### config.mk
export PLATFORM = ihp-sg13g2
export DESIGN_NAME = tao_bus_arbiter_flat
export DESIGN_NICKNAME = d
export VERILOG_FILES = /design/src/rtl/tao_bus_arbiter_if.sv /design/src/rtl/tao_bus_arbiter.sv /design/src/flat_wrapper.sv
export SDC_FILE = /design/constraint.sdc
export NUM_CORES = 1
export LEC_CHECK = 0
export ABC_CLOCK_PERIOD_IN_PS = 1550
export BUFFER_PORTS_ARGS = -buffer_cell sg13g2_buf_2
export CAP_MARGIN = 20
export CORE_ASPECT_RATIO = 0.9
export CORE_UTILIZATION = 35
export DETAILED_ROUTE_END_ITERATION = 12
export PLACE_DENSITY_LB_ADDON = 0.1
export SYNTH_ARGS = -nofsm -noshare
export SYNTH_HDL_FRONTEND = slang
export SYNTH_SLANG_ARGS = --single-unit
### constraint.sdc
create_clock -name clk -period 1.55 [get_ports clk]
set_input_delay 0.0775 -clock clk [delete_from_list [all_inputs] [get_ports clk]]
set_output_delay 0.0775 -clock clk [all_outputs]
set_load 0.1 [all_outputs]
### src/rtl/tao_bus_arbiter_if.sv
// +----------------------------------------------------------------------------+
// | tao_bus_arbiter_if                                                         |
// | Requester-side and ThreeAndOut-side signals of the shared bus arbiter.     |
// | Revision: 1.0                                                              |
// +----------------------------------------------------------------------------+
`default_nettype none

interface tao_bus_arbiter_if #(
   parameter int N_REQ = 4
);
   logic [N_REQ-1:0]    req;
   logic [24*N_REQ-1:0] pkt;
   logic [N_REQ-1:0]    gnt;
   logic [N_REQ-1:0]    done;
   logic                StartNow;
   logic [7:0]          data;
   logic                busy;

   modport master (
      input  req, pkt,
      output gnt, done, StartNow, data, busy
   );

   modport slave (
      output req, pkt,
      input  gnt, done, StartNow, data, busy
   );
endinterface

`default_nettype wire

### src/rtl/tao_bus_arbiter.sv
// +----------------------------------------------------------------------------+
// | tao_bus_arbiter                                                            |
// | Round-robin arbiter driving the three-beat ThreeAndOut master protocol.    |
// | Option macro: TAO_ARB_GAP_EN inserts one idle GAP beat after each packet.  |
// | Revision: 1.0                                                              |
// +----------------------------------------------------------------------------+
`default_nettype none

module tao_bus_arbiter #(
   parameter int N_REQ = 4
) (
   input  logic               clk,
   input  logic               reset_L,
   tao_bus_arbiter_if.master  bus
);

   localparam int c_IW = (N_REQ > 1) ? $clog2(N_REQ) : 1;

   localparam logic [2:0] c_ST_IDLE = 3'd0;
   localparam logic [2:0] c_ST_HI   = 3'd1;
   localparam logic [2:0] c_ST_MID  = 3'd2;
   localparam logic [2:0] c_ST_LO   = 3'd3;
`ifdef TAO_ARB_GAP_EN
   localparam logic [2:0] c_ST_GAP  = 3'd4;
`endif

   logic [2:0]      r_state;
   logic [2:0]      w_state_nxt;
   logic [23:0]     r_pkt;
   logic [c_IW-1:0] r_win;
   logic [c_IW-1:0] r_last;
   logic [c_IW-1:0] w_winner;
   logic [c_IW-1:0] w_idx;
   logic            w_found;
   logic            w_load;
   logic [N_REQ-1:0] w_onehot;
   logic [23:0]     w_lane [N_REQ];

   generate
      for (genvar gi = 0; gi < N_REQ; gi++) begin : g_pkt_lane
         assign w_lane[gi] = bus.pkt[24*gi +: 24];
      end
   endgenerate

   // Walk from last+N_REQ down to last+1 so the nearest requester after last wins.
   always_comb begin
      w_found  = 1'b0;
      w_winner = r_last;
      w_idx    = r_last;
      for (int k = N_REQ; k >= 1; k--) begin
         w_idx = c_IW'((int'(r_last) + k) % N_REQ);
         if (bus.req[w_idx]) begin
            w_found  = 1'b1;
            w_winner = w_idx;
         end
      end
   end

   always_ff @(posedge clk or negedge reset_L) begin
      if (!reset_L) begin
         r_state <= c_ST_IDLE;
         r_pkt   <= 24'h000000;
         r_win   <= '0;
         r_last  <= c_IW'(N_REQ - 1);
      end else begin
         r_state <= w_state_nxt;
         if (w_load) begin
            r_pkt  <= w_lane[w_winner];
            r_win  <= w_winner;
            r_last <= w_winner;
         end
      end
   end

   always_comb begin
      w_state_nxt = r_state;
      w_load      = 1'b0;
      case (r_state)
         c_ST_IDLE: begin
            if (w_found) begin
               w_state_nxt = c_ST_HI;
               w_load      = 1'b1;
            end
         end
         c_ST_HI:  w_state_nxt = c_ST_MID;
         c_ST_MID: w_state_nxt = c_ST_LO;
         c_ST_LO: begin
`ifdef TAO_ARB_GAP_EN
            w_state_nxt = c_ST_GAP;
`else
            if (w_found) begin
               w_state_nxt = c_ST_HI;
               w_load      = 1'b1;
            end else begin
               w_state_nxt = c_ST_IDLE;
            end
`endif
         end
`ifdef TAO_ARB_GAP_EN
         c_ST_GAP: w_state_nxt = c_ST_IDLE;
`endif
         default:  w_state_nxt = c_ST_IDLE;
      endcase
   end

   // Bus outputs decode only state and latched packet, so reset clears them at once.
   always_comb begin
      w_onehot     = {{(N_REQ-1){1'b0}}, 1'b1} << r_win;
      bus.StartNow = 1'b0;
      bus.data     = 8'h00;
      bus.busy     = 1'b0;
      bus.gnt      = '0;
      bus.done     = '0;
      case (r_state)
         c_ST_HI: begin
            bus.StartNow = 1'b1;
            bus.data     = r_pkt[23:16];
            bus.busy     = 1'b1;
            bus.gnt      = w_onehot;
         end
         c_ST_MID: begin
            bus.data = r_pkt[15:8];
            bus.busy = 1'b1;
         end
         c_ST_LO: begin
            bus.data = r_pkt[7:0];
            bus.busy = 1'b1;
            bus.done = w_onehot;
         end
`ifdef TAO_ARB_GAP_EN
         c_ST_GAP: bus.busy = 1'b1;
`endif
         default: ;
      endcase
   end

endmodule

`default_nettype wire

### src/flat_wrapper.sv
// flat-port wrapper written by rule: the top's interface ports become plain ports
module tao_bus_arbiter_flat 
#(
   parameter int N_REQ = 4
)
  (clk, reset_L, bus_req, bus_pkt, bus_gnt, bus_done, bus_StartNow, bus_data, bus_busy);
  tao_bus_arbiter_if #(.N_REQ(N_REQ)) bus_i ();
  input  logic clk;
  input  logic reset_L;
  input wire logic [$bits(bus_i.req)-1:0] bus_req;
  input wire logic [$bits(bus_i.pkt)-1:0] bus_pkt;
  output wire logic [$bits(bus_i.gnt)-1:0] bus_gnt;
  output wire logic [$bits(bus_i.done)-1:0] bus_done;
  output wire logic [$bits(bus_i.StartNow)-1:0] bus_StartNow;
  output wire logic [$bits(bus_i.data)-1:0] bus_data;
  output wire logic [$bits(bus_i.busy)-1:0] bus_busy;
  assign bus_i.req = bus_req;
  assign bus_i.pkt = bus_pkt;
  assign bus_gnt = bus_i.gnt;
  assign bus_done = bus_i.done;
  assign bus_StartNow = bus_i.StartNow;
  assign bus_data = bus_i.data;
  assign bus_busy = bus_i.busy;
  tao_bus_arbiter #(.N_REQ(N_REQ)) u_core (.clk(clk), .reset_L(reset_L), .bus(bus_i));
endmodule
==> run summary, run 1 <==
status: finished, final reports clean
DRC errors left: 0
CTS tree: done
port buffer count: 119
Via Count: 3942
TNS Setup: 0 ns
Unique masters post-synth: 28
Hold Buf Count CTS: 0
Clock Latency Late Sink: 0.17 ns
Synth Instances: 498
global-route usage over all layers: 8.33%
Startpoint Class: flip-flop
leakage: 614 nW
Rows: 32
vias per cell: 6.06
Worst path slowest cell: and3_1
DR pass1 iterations: 5
CTS buffer count: 9
crit share post-route: 87.0%
CTS Buffer Depth: 2
mapped cell area: 6160 sq um
Final Setup Violations: 0
max frequency: 741 MHz
share of layout cells above drive strength 1: 22.3%
worst slew pin tran: 0.313 ns
Iteration-0 DRC Markers: 272
Post-DRT Antenna Nets: 0
#FFs+latches synth: 30
cell breakdown of the critical path: and2_1 > o21ai_1 > and3_1 > buf_1 > mux2_1 > nand3_1
Worst Path Required: 1.60 ns
CTS HTree Levels: 3
first-pass GRT wire length: 27000 um
Synth warnings: 1
antenna violations before repair: 0
GR Util Metal3: 13.5%
grt ovf: 0
crit path DAT: 1.39 ns
Area Overhead vs Synth: 22.3%
CP Class: flip-flop to flip-flop
DIE AREA: 28100 sq um
Min-Delay Path Class: input port to flip-flop
final hold vios: 0
Avg WL per Cell: 27.2 um
Max VDD drop: 9670 uV
Post-synth top cells: o21ai_1 (75), nand2_1 (52), nand3_1 (49), nand4_1 (49), mux2_1 (32)
max-fanout violation count: 0
largest net degree at the start of global routing: 9
Core Area: 16800 sq um
vias in the first global route: 4106
RSZ-0062 raised after global routing: false
WHS: 0.144 ns
final RePlAce weighted congestion: 0.517
WP buf/inv: 1
slowest stage delay, CP: 0.22 ns
fin crit period: 1.35 ns
max_cap viols: 0
antenna cells: 0
Worst setup EP type: flip-flop
NumNets Final: 752
DIE HEIGHT: 161 um
Detailed Place HPWL: 14800 um
Crit path max-delay family: simple AND/OR/NAND/NOR gates
Fin Clk Skew: 0.000998 ns
fin. max-slew vios: 0
filler cell count: 1099
top cells by area, synth: dfrbpq_1 (24%), o21ai_1 (11%), mux2_1 (9.4%), nand4_1 (8.7%), nand3_1 (7.2%)
Die X: 175 um
critical-path maximum fanout: 7
Starting Density: 36.6%
count leader, synth: o21ai_1
clock root buffer: buf_8
Seq/Total Area, Yosys: 23.9%
syn_nets: 600
post-synth top area cell: dfrbpq_1
Metal2 Usage GRT: 20.5%
CTS clk-pin slew, worst paths: 0.03 ns
most crowded layer after global routing: Metal2
setup bufs post-CTS: 0
pwr/cell area: 926 nW/um^2
Top Ports: 120
Synth Flop Type: dfrbpq_1
post-CTS sizing: 0
Post-Route WL: 17700 um
post-synth top area share: 23.9%
max_slew headroom: 87.5%
Avg Inst Size Synth: 12.4 sq um
# clock sinks: 30
TAP cells: 0
routing usage on Metal4: 0.113%
-- power by group --
group          total (mW)  switching (mW)  internal (mW)
logic                4.48            2.80           1.67
clock network       0.661           0.232          0.429
registers            1.84           0.187           1.65
-- registers in the layout, indices dropped and copies added, names as in the netlist --
| name | cells |
|---|---|
| u_core.r_last | 2 |
| u_core.r_pkt | 24 |
| u_core.r_state | 2 |
| u_core.r_win | 2 |
-- cells in the final DEF (no fill, tap or decap), drive strengths merged --
cell type and count:
a21oi 27, buf 211, dfrbpq 30, or2 3, nand3 49, xor2 1, or3 2, and3 2
nor2 10, nand4 49, o21ai 75, and4 1, nor2b 27, inv 14, nor3 2, nand3b 25
mux2 32, a21o 1, and2 26, a22oi 8, nand2b 2, nor4 1, nand2 52
-- metal layers --
metal	routed length (um)	vias to the layer above
Metal5	0	-
Metal3	7890	92
Metal1	-	2100
Metal4	521	0
Metal2	9290	1750
-- per-stage QoR --
stage / instance area [sq um] / power, mW / util, % / setup slack [ns] / cells
CTS: 7530 / 6.99 / 44.7 / 0.191 / 650
floorplan: 6170 / 5.36 / - / 0.00486 / 498
global placement: 7310 / 6.24 / 43.4 / 0.256 / 639
global route: 7530 / 7.48 / 44.7 / 0.0344 / 650
finish: 7530 / 6.97 / 44.7 / 0.201 / 650
detailed placement: 7310 / 6.31 / 43.4 / 0.205 / 639
-- worst register-to-register path, stage delays in order, from the launching register on --
cell and delay (ns):
dfrbpq_1 0.21, and2_1 0.15, o21ai_1 0.17, and3_1 0.23
buf_1 0.21, mux2_1 0.21, nand3_1 0.05
-- worst paths after layout --
kind	start	endpoint	slack, ns	cells past startpoint
worst min-delay path	bus_pkt[74]	u_core.r_pkt[2]	0.14	3
worst max-delay path	u_core.r_last[0]	u_core.r_pkt[6]	0.20	6
max in group asynchronous	reset_L	u_core.r_pkt[6]	1.05	2
min in group asynchronous	reset_L	u_core.r_pkt[16]	0.18	1
worst max register to register	u_core.r_last[0]	u_core.r_pkt[6]	0.20	6
worst min register to register	u_core.r_pkt[4]	u_core.r_pkt[4]	0.30	2
-- cells by family after synthesis --
| family | Yosys count | share of synthesized area (%) |
|---|---|---|
| flip-flops | 30 | 23.9 |
| buffers and inverters | 73 | 11.3 |
| AND/OR/NAND/NOR | 251 | 38.4 |
| XOR/XNOR | 1 | 0.236 |
| multiplexers | 32 | 9.43 |
| AO/OA/AOI/OAI | 111 | 16.7 |
-- cell type report --
type | instances | area, sq um | area share, %
timing repair buffer | 202 | 1770 | 23.5
clock inverter | 2 | 10.9 | 0.145
multi-input combinational | 395 | 4000 | 53.1
inverter | 12 | 65.3 | 0.867
sequential | 30 | 1470 | 19.5
clock buffer | 9 | 212 | 2.82
Note: power is estimated with default switching activity, not from simulation.
==> run 2: changes to the inputs <==
--- a/config.mk
+++ b/config.mk
@@ -10,8 +10,10 @@
 export CAP_MARGIN = 20
 export CORE_ASPECT_RATIO = 0.9
 export CORE_UTILIZATION = 35
+export CTS_CLUSTER_SIZE = 5
 export DETAILED_ROUTE_END_ITERATION = 12
 export PLACE_DENSITY_LB_ADDON = 0.1
+export SETUP_SLACK_MARGIN = 0.4
 export SYNTH_ARGS = -nofsm -noshare
 export SYNTH_HDL_FRONTEND = slang
 export SYNTH_SLANG_ARGS = --single-unit
==> run 2 against run 1 <==
Net effect: hold slack worse by 0.017 ns; critical path type unchanged; setup slack gained 0.10 ns; largest power group unchanged; clock-buffer cell count is the same; clock skew increased by 0.0011 ns; die area did not move.
==> run summary, run 2 (synthesis results as in run 1) <==
Area Overhead vs Synth: 37.5%
CTS Buffer Depth: 2 (unchanged)
max-fanout violation count: 0 (unchanged)
Core Area: 16800 sq um (unchanged)
crit path DAT: 1.30 ns (-0.09 ns)
fin. max-slew vios: 0 (unchanged)
DIE HEIGHT: 161 um (unchanged)
CP Class: flip-flop to flip-flop
first-pass GRT wire length: 27700 um (+2.5%)
TNS Setup: 0 ns (unchanged)
critical-path maximum fanout: 8 (+1)
Detailed Place HPWL: 14500 um (-1.9%)
CTS HTree Levels: 3 (unchanged)
leakage: 578 nW (-5.7%)
Biggest register: u_core.r_pkt
DRC errors left: 0 (unchanged)
status: finished, final reports clean
final RePlAce weighted congestion: 0.518 (+0.33%)
CTS buffer count: 9 (unchanged)
grt ovf: 0 (unchanged)
clock root buffer: buf_8
DR pass1 iterations: 5 (unchanged)
antenna violations before repair: 0 (unchanged)
share of layout cells above drive strength 1: 30.0% (+7.7 points)
vias per cell: 6.09 (+0.49%)
max_slew headroom: 85.7% (-1.8 points)
Worst Path Required: 1.60 ns (about the same)
Final Setup Violations: 0 (unchanged)
Rows: 32 (unchanged)
pwr/cell area: 960 nW/um^2 (+3.6%)
largest net degree at the start of global routing: 9 (unchanged)
max_cap viols: 0 (unchanged)
fin crit period: 1.25 ns (-0.103 ns)
Fin Clk Skew: 0.00213 ns (+0.00113 ns)
Worst setup EP type: flip-flop
CTS clk-pin slew, worst paths: 0.03 ns (about the same)
Iteration-0 DRC Markers: 243 (-11%)
Post-DP Area: 7310 sq um (about the same)
Final Power: 8.13 mW (+17%)
Top Ports: 120 (unchanged)
Startpoint Class: flip-flop
Min-Delay Path Class: input port to async pin
worst slew pin tran: 0.358 ns (+0.0452 ns)
Max VDD drop: 15800 uV (+63%)
Die X: 175 um (unchanged)
DIE AREA: 28100 sq um (unchanged)
commonest cells after routing, fill and taps aside: buf_2 (140), o21ai_1 (75), buf_1 (53)
FF-to-FF setup slack: 0.30 ns (+0.10 ns)
Largest register FFs: 24 (unchanged)
leading cell type in the layout, fill and taps excluded: buf_2
vias in the first global route: 4250 (+3.5%)
Post-Route WL: 18200 um (+2.9%)
RSZ-0062 raised after global routing: true
post-layout instance area: 8470 sq um (+12%)
Via Count: 4187 (+6.2%)
TAP cells: 0 (unchanged)
antenna cells: 0 (unchanged)
# clock sinks: 30 (unchanged)
Post-DRT Antenna Nets: 0 (unchanged)
Hold Buf Count CTS: 0 (unchanged)
filler cell count: 1054 (-4.1%)
global-route usage over all layers: 8.53% (+0.20 points)
Starting Density: 36.6% (unchanged)
NumNets Final: 789 (+4.9%)
max frequency: 803 MHz (+8.3%)
CTS tree: done
final hold vios: 0 (unchanged)
port buffer count: 119 (unchanged)
Avg WL per Cell: 26.5 um (-2.6%)
Clock Latency Late Sink: 0.17 ns (about the same)
crit share post-route: 80.4% (-6.7 points)
## run 2: metrics by stage
step	cells	utilization [%]	worst slack, ns	hold slack (ns)
6_report	687	50.3	0.304	0.127
5_1_grt	687	50.3	0.236	0.117
4_1_cts	677	48.5	0.360	0.125
3_5_place_dp	642	43.4	0.177	0.295
3_3_place_gp	642	43.4	0.215	0.294
2_1_floorplan	498	-	0.290	0.175
## run 2: final timing paths
check                                       from               end  depth (start not counted)
worst max-delay path            u_core.r_last[0]   u_core.r_pkt[4]                          8
worst min-delay path                     reset_L  u_core.r_pkt[13]                          1
worst max register to register  u_core.r_last[0]   u_core.r_pkt[4]                          8
worst min register to register  u_core.r_pkt[16]  u_core.r_pkt[16]                          2
max in group asynchronous                reset_L   u_core.r_win[0]                          3
min in group clk                     bus_pkt[74]   u_core.r_pkt[2]                          3
## run 2: worst max-delay path, stage by stage, from the launching register on
cell and delay [ns]:
dfrbpq_2 0.21, and2_2 0.12, buf_1 0.07, o21ai_1 0.13, and3_2 0.20, buf_8 0.11, buf_16 0.08, mux2_1 0.17
nand3_1 0.04
## run 2: layout make-up
type / instances / area, sq um / area share, %
multi-input combinational: 395 / 4020 / 47.4
timing repair buffer: 239 / 2690 / 31.7
sequential: 30 / 1480 / 17.4
clock buffer: 9 / 212 / 2.51
inverter: 12 / 65.3 / 0.772
clock inverter: 2 / 10.9 / 0.129
## run 2: power by group
part / total [mW] / internal [mW] / switching [mW]
combinational: 5.63 / 2.62 / 3.01
sequential: 1.84 / 1.66 / 0.177
clock: 0.657 / 0.428 / 0.228
## run 2: what timing repair did
item | in CTS | in global routing
pin swaps | 48 | 27
endpoints found under the hold margin | 0 | 0
setup buffers | 24 | 10
endpoints found under the setup margin | 32 | 41
resized for setup | 90 | 27
## run 2: layer usage
| layer | GRT usage (%) | part of all wire, % | wire [um] |
|---|---|---|---|
| Metal2 | 21.4 | 52 | 9560 |
| Metal5 | 0 | 0 | 0 |
| Metal4 | 0.0968 | 3.1 | 570 |
| Metal3 | 13.5 | 44 | 8100 |
==> run 3: changes to the inputs <==
--- a/config.mk
+++ b/config.mk
@@ -5,7 +5,7 @@
 export SDC_FILE = /design/constraint.sdc
 export NUM_CORES = 1
 export LEC_CHECK = 0
-export ABC_CLOCK_PERIOD_IN_PS = 1550
+export ABC_CLOCK_PERIOD_IN_PS = 1300
 export BUFFER_PORTS_ARGS = -buffer_cell sg13g2_buf_2
 export CAP_MARGIN = 20
 export CORE_ASPECT_RATIO = 0.9
==> constraint.sdc (replaced) <==
create_clock -name clk -period 1.3 [get_ports clk]
set_input_delay 0.065 -clock clk [delete_from_list [all_inputs] [get_ports clk]]
set_output_delay 0.065 -clock clk [all_outputs]
set_load 0.1 [all_outputs]
==> run 3 against run 2 <==
Net effect: setup slack got worse by 0.19 ns; sequential share of layout area decreased by 0.91 points; final cell count unchanged; critical path depth unchanged; clock skew increased by 0.00057 ns; fmax increased by 5.5%; global-route usage increased by 0.11 points; first-iteration DRC count decreased by 23%; power increased by 29%; hold slack improved by 0.030 ns; utilization increased by 2.7 points; non-clock buffer count decreased by 5; largest cell class unchanged; largest power group unchanged.
==> run summary, run 3 (synthesis results as in run 1) <==
Fin Clk Skew: 0.00269 ns (+0.000567 ns)
Area Overhead vs Synth: 44.9%
grt ovf: 0 (unchanged)
fin crit period: 1.18 ns (-0.0645 ns)
Hold Buf Count CTS: 0 (unchanged)
crit path DAT: 1.23 ns (-0.07 ns)
# clock sinks: 30 (unchanged)
Post-Route WL: 18500 um (+1.3%)
CTS tree: done
dpl ws: 0.0508 ns (-0.126 ns)
TNS Setup: 0 ns (unchanged)
R2R Path Start: u_core.r_last[0]
worst slew pin tran: 0.323 ns (-0.0357 ns)
CTS clk-pin slew, worst paths: 0.03 ns (about the same)
port buffer count: 119 (unchanged)
final hold vios: 0 (unchanged)
Clock Latency Late Sink: 0.17 ns (about the same)
CTS HTree Levels: 3 (unchanged)
Worst path slowest cell: dfrbpq_2
filler cell count: 1004 (-4.7%)
clock root buffer: buf_8
Worst Path Required: 1.35 ns (-0.25 ns)
Biggest register: u_core.r_pkt
Final Power: 10.5 mW (+29%)
DIE AREA: 28100 sq um (unchanged)
Startpoint Class: flip-flop
DIE HEIGHT: 161 um (unchanged)
NumNets Final: 784 (-0.63%)
non-filler cells, final: 687 (unchanged)
crit share post-route: 90.9% (+10 points)
commonest cells after routing, fill and taps aside: buf_2 (131), o21ai_1 (75), buf_1 (56)
antenna violations before repair: 0 (unchanged)
Placed Cells incl. Taps: 653 (+1.7%)
Metal4 wire length: 398 um (-30%)
DR pass1 iterations: 5 (unchanged)
max-fanout violation count: 0 (unchanged)
Detailed Place HPWL: 14900 um (+2.4%)
status: finished, final reports clean
DRC errors left: 0 (unchanged)
Top Ports: 120 (unchanged)
largest net degree at the start of global routing: 9 (unchanged)
fin. max-slew vios: 0 (unchanged)
post-layout instance area: 8920 sq um (+5.4%)
vias in the first global route: 4227 (-0.54%)
fin worst setup slack: 0.119 ns (-0.186 ns)
CTS Buffer Depth: 2 (unchanged)
Post-DP Area: 7870 sq um (+7.6%)
WHS: 0.157 ns (+0.0297 ns)
register area: 1480 sq um (-0.12%)
vias per cell: 6.02 (-1.2%)
first-pass GRT wire length: 27700 um (-0.10%)
max frequency: 847 MHz (+5.5%)
pwr/cell area: 1170 nW/um^2 (+22%)
critical-path maximum fanout: 8 (unchanged)
reg2reg path depth: 8 (unchanged)
Rows: 32 (unchanged)
Avg WL per Cell: 26.9 um (+1.3%)
CP Class: flip-flop to flip-flop
critical path's most frequent cell: buf_16
Worst setup EP type: flip-flop
max_cap viols: 0 (unchanged)
Max VDD drop: 37800 uV (+140%)
CTS buffer count: 9 (unchanged)
Starting Density: 36.6% (unchanged)
Die X: 175 um (unchanged)
Metal3 Wirelength: 8390 um (+3.6%)
final RePlAce weighted congestion: 0.519 (+0.19%)
Final Setup Violations: 0 (unchanged)
share of layout cells above drive strength 1: 32.2% (+2.2 points)
CP startpoint: u_core.r_last[0]
FF-to-FF setup slack: 0.12 ns (-0.19 ns)
Util after Layout: 53.0% (+2.7 points)
max_slew headroom: 87.1% (+1.4 points)
Post-DRT Antenna Nets: 0 (unchanged)
RR Endpoint: u_core.r_pkt[8]
Core Area: 16800 sq um (unchanged)
Min-Delay Path Class: input port to async pin
antenna cells: 0 (unchanged)
cell breakdown of the critical path: and2_2 > o21ai_1 > buf_8 > buf_16 > buf_16 > nand4_1 > mux2_1 > nand3_1
multi-input logic area: 4050 sq um (+0.86%)
Iteration-0 DRC Markers: 188 (-23%)
leakage: 569 nW (-1.7%)
Metal2 Routed Length: 9670 um (+1.2%)
Largest register FFs: 24 (unchanged)
TAP cells: 0 (unchanged)
Via Count: 4135 (-1.2%)
global-route usage over all layers: 8.64% (+0.11 points)
RSZ-0062 raised after global routing: true
leading cell type in the layout, fill and taps excluded: buf_2
worst setup path end: u_core.r_pkt[8]
slowest stage delay, CP: 0.21 ns (about the same)
==> run 3: cell count changes in the layout (fill, tap and decap cells not counted), moves of 3 or more <==
cell / previous run / this run
nor2_2: 1 / 7
buf_1: 53 / 56
inv_1: 14 / 5
inv_2: 0 / 8
buf_4: 18 / 12
nor2_1: 9 / 3
buf_2: 140 / 131
buf_16: 5 / 17
==> run 3: layout make-up <==
| type | instances | share of cell area, % |
|---|---|---|
| inverter | 12 | 1.04 |
| multi-input combinational | 395 | 45.4 |
| timing repair buffer | 234 | 34.1 |
| sequential | 30 | 16.5 |
| clock inverter | 2 | 0.122 |
| clock buffer | 14 | 2.79 |
==> run 3: worst max-delay path, delay by kind of cell (launching register included) <==
kind            cells  cell delay [ns]
compound gates      1             0.15
mux                 1             0.15
simple gates        3             0.28
buf+inv             3             0.29
flops               1             0.21
==> run 3: report_power, final <==
part | internal (mW) | switching (mW)
Sequential | 1.98 | 0.201
Combinational | 3.70 | 3.75
Clock | 0.555 | 0.291
==> run 3: worst min path at each step <==
stage / start / end / slack, ns / cells after the start
2_1_floorplan: reset_L / u_core.r_last[1] / 0.16 / 0
3_3_place_gp: u_core.r_pkt[4] / u_core.r_pkt[4] / 0.29 / 2
3_5_place_dp: u_core.r_pkt[6] / u_core.r_pkt[6] / 0.30 / 2
4_1_cts: reset_L / u_core.r_pkt[20] / 0.15 / 1
5_1_grt: reset_L / u_core.r_pkt[20] / 0.15 / 1
6_report: reset_L / u_core.r_pkt[20] / 0.16 / 1
==> run 3: per-layer routing <==
metal	global-route usage, %	part of all wire, %
Metal2	21.5	52
Metal5	0	0
Metal4	0.194	2.2
Metal3	13.8	45
==> run 3: repair_timing <==
item	CTS	global route
setup endpoints to repair	46	46
resized for setup	70	20
setup buffers	16	2
pin swaps	62	30
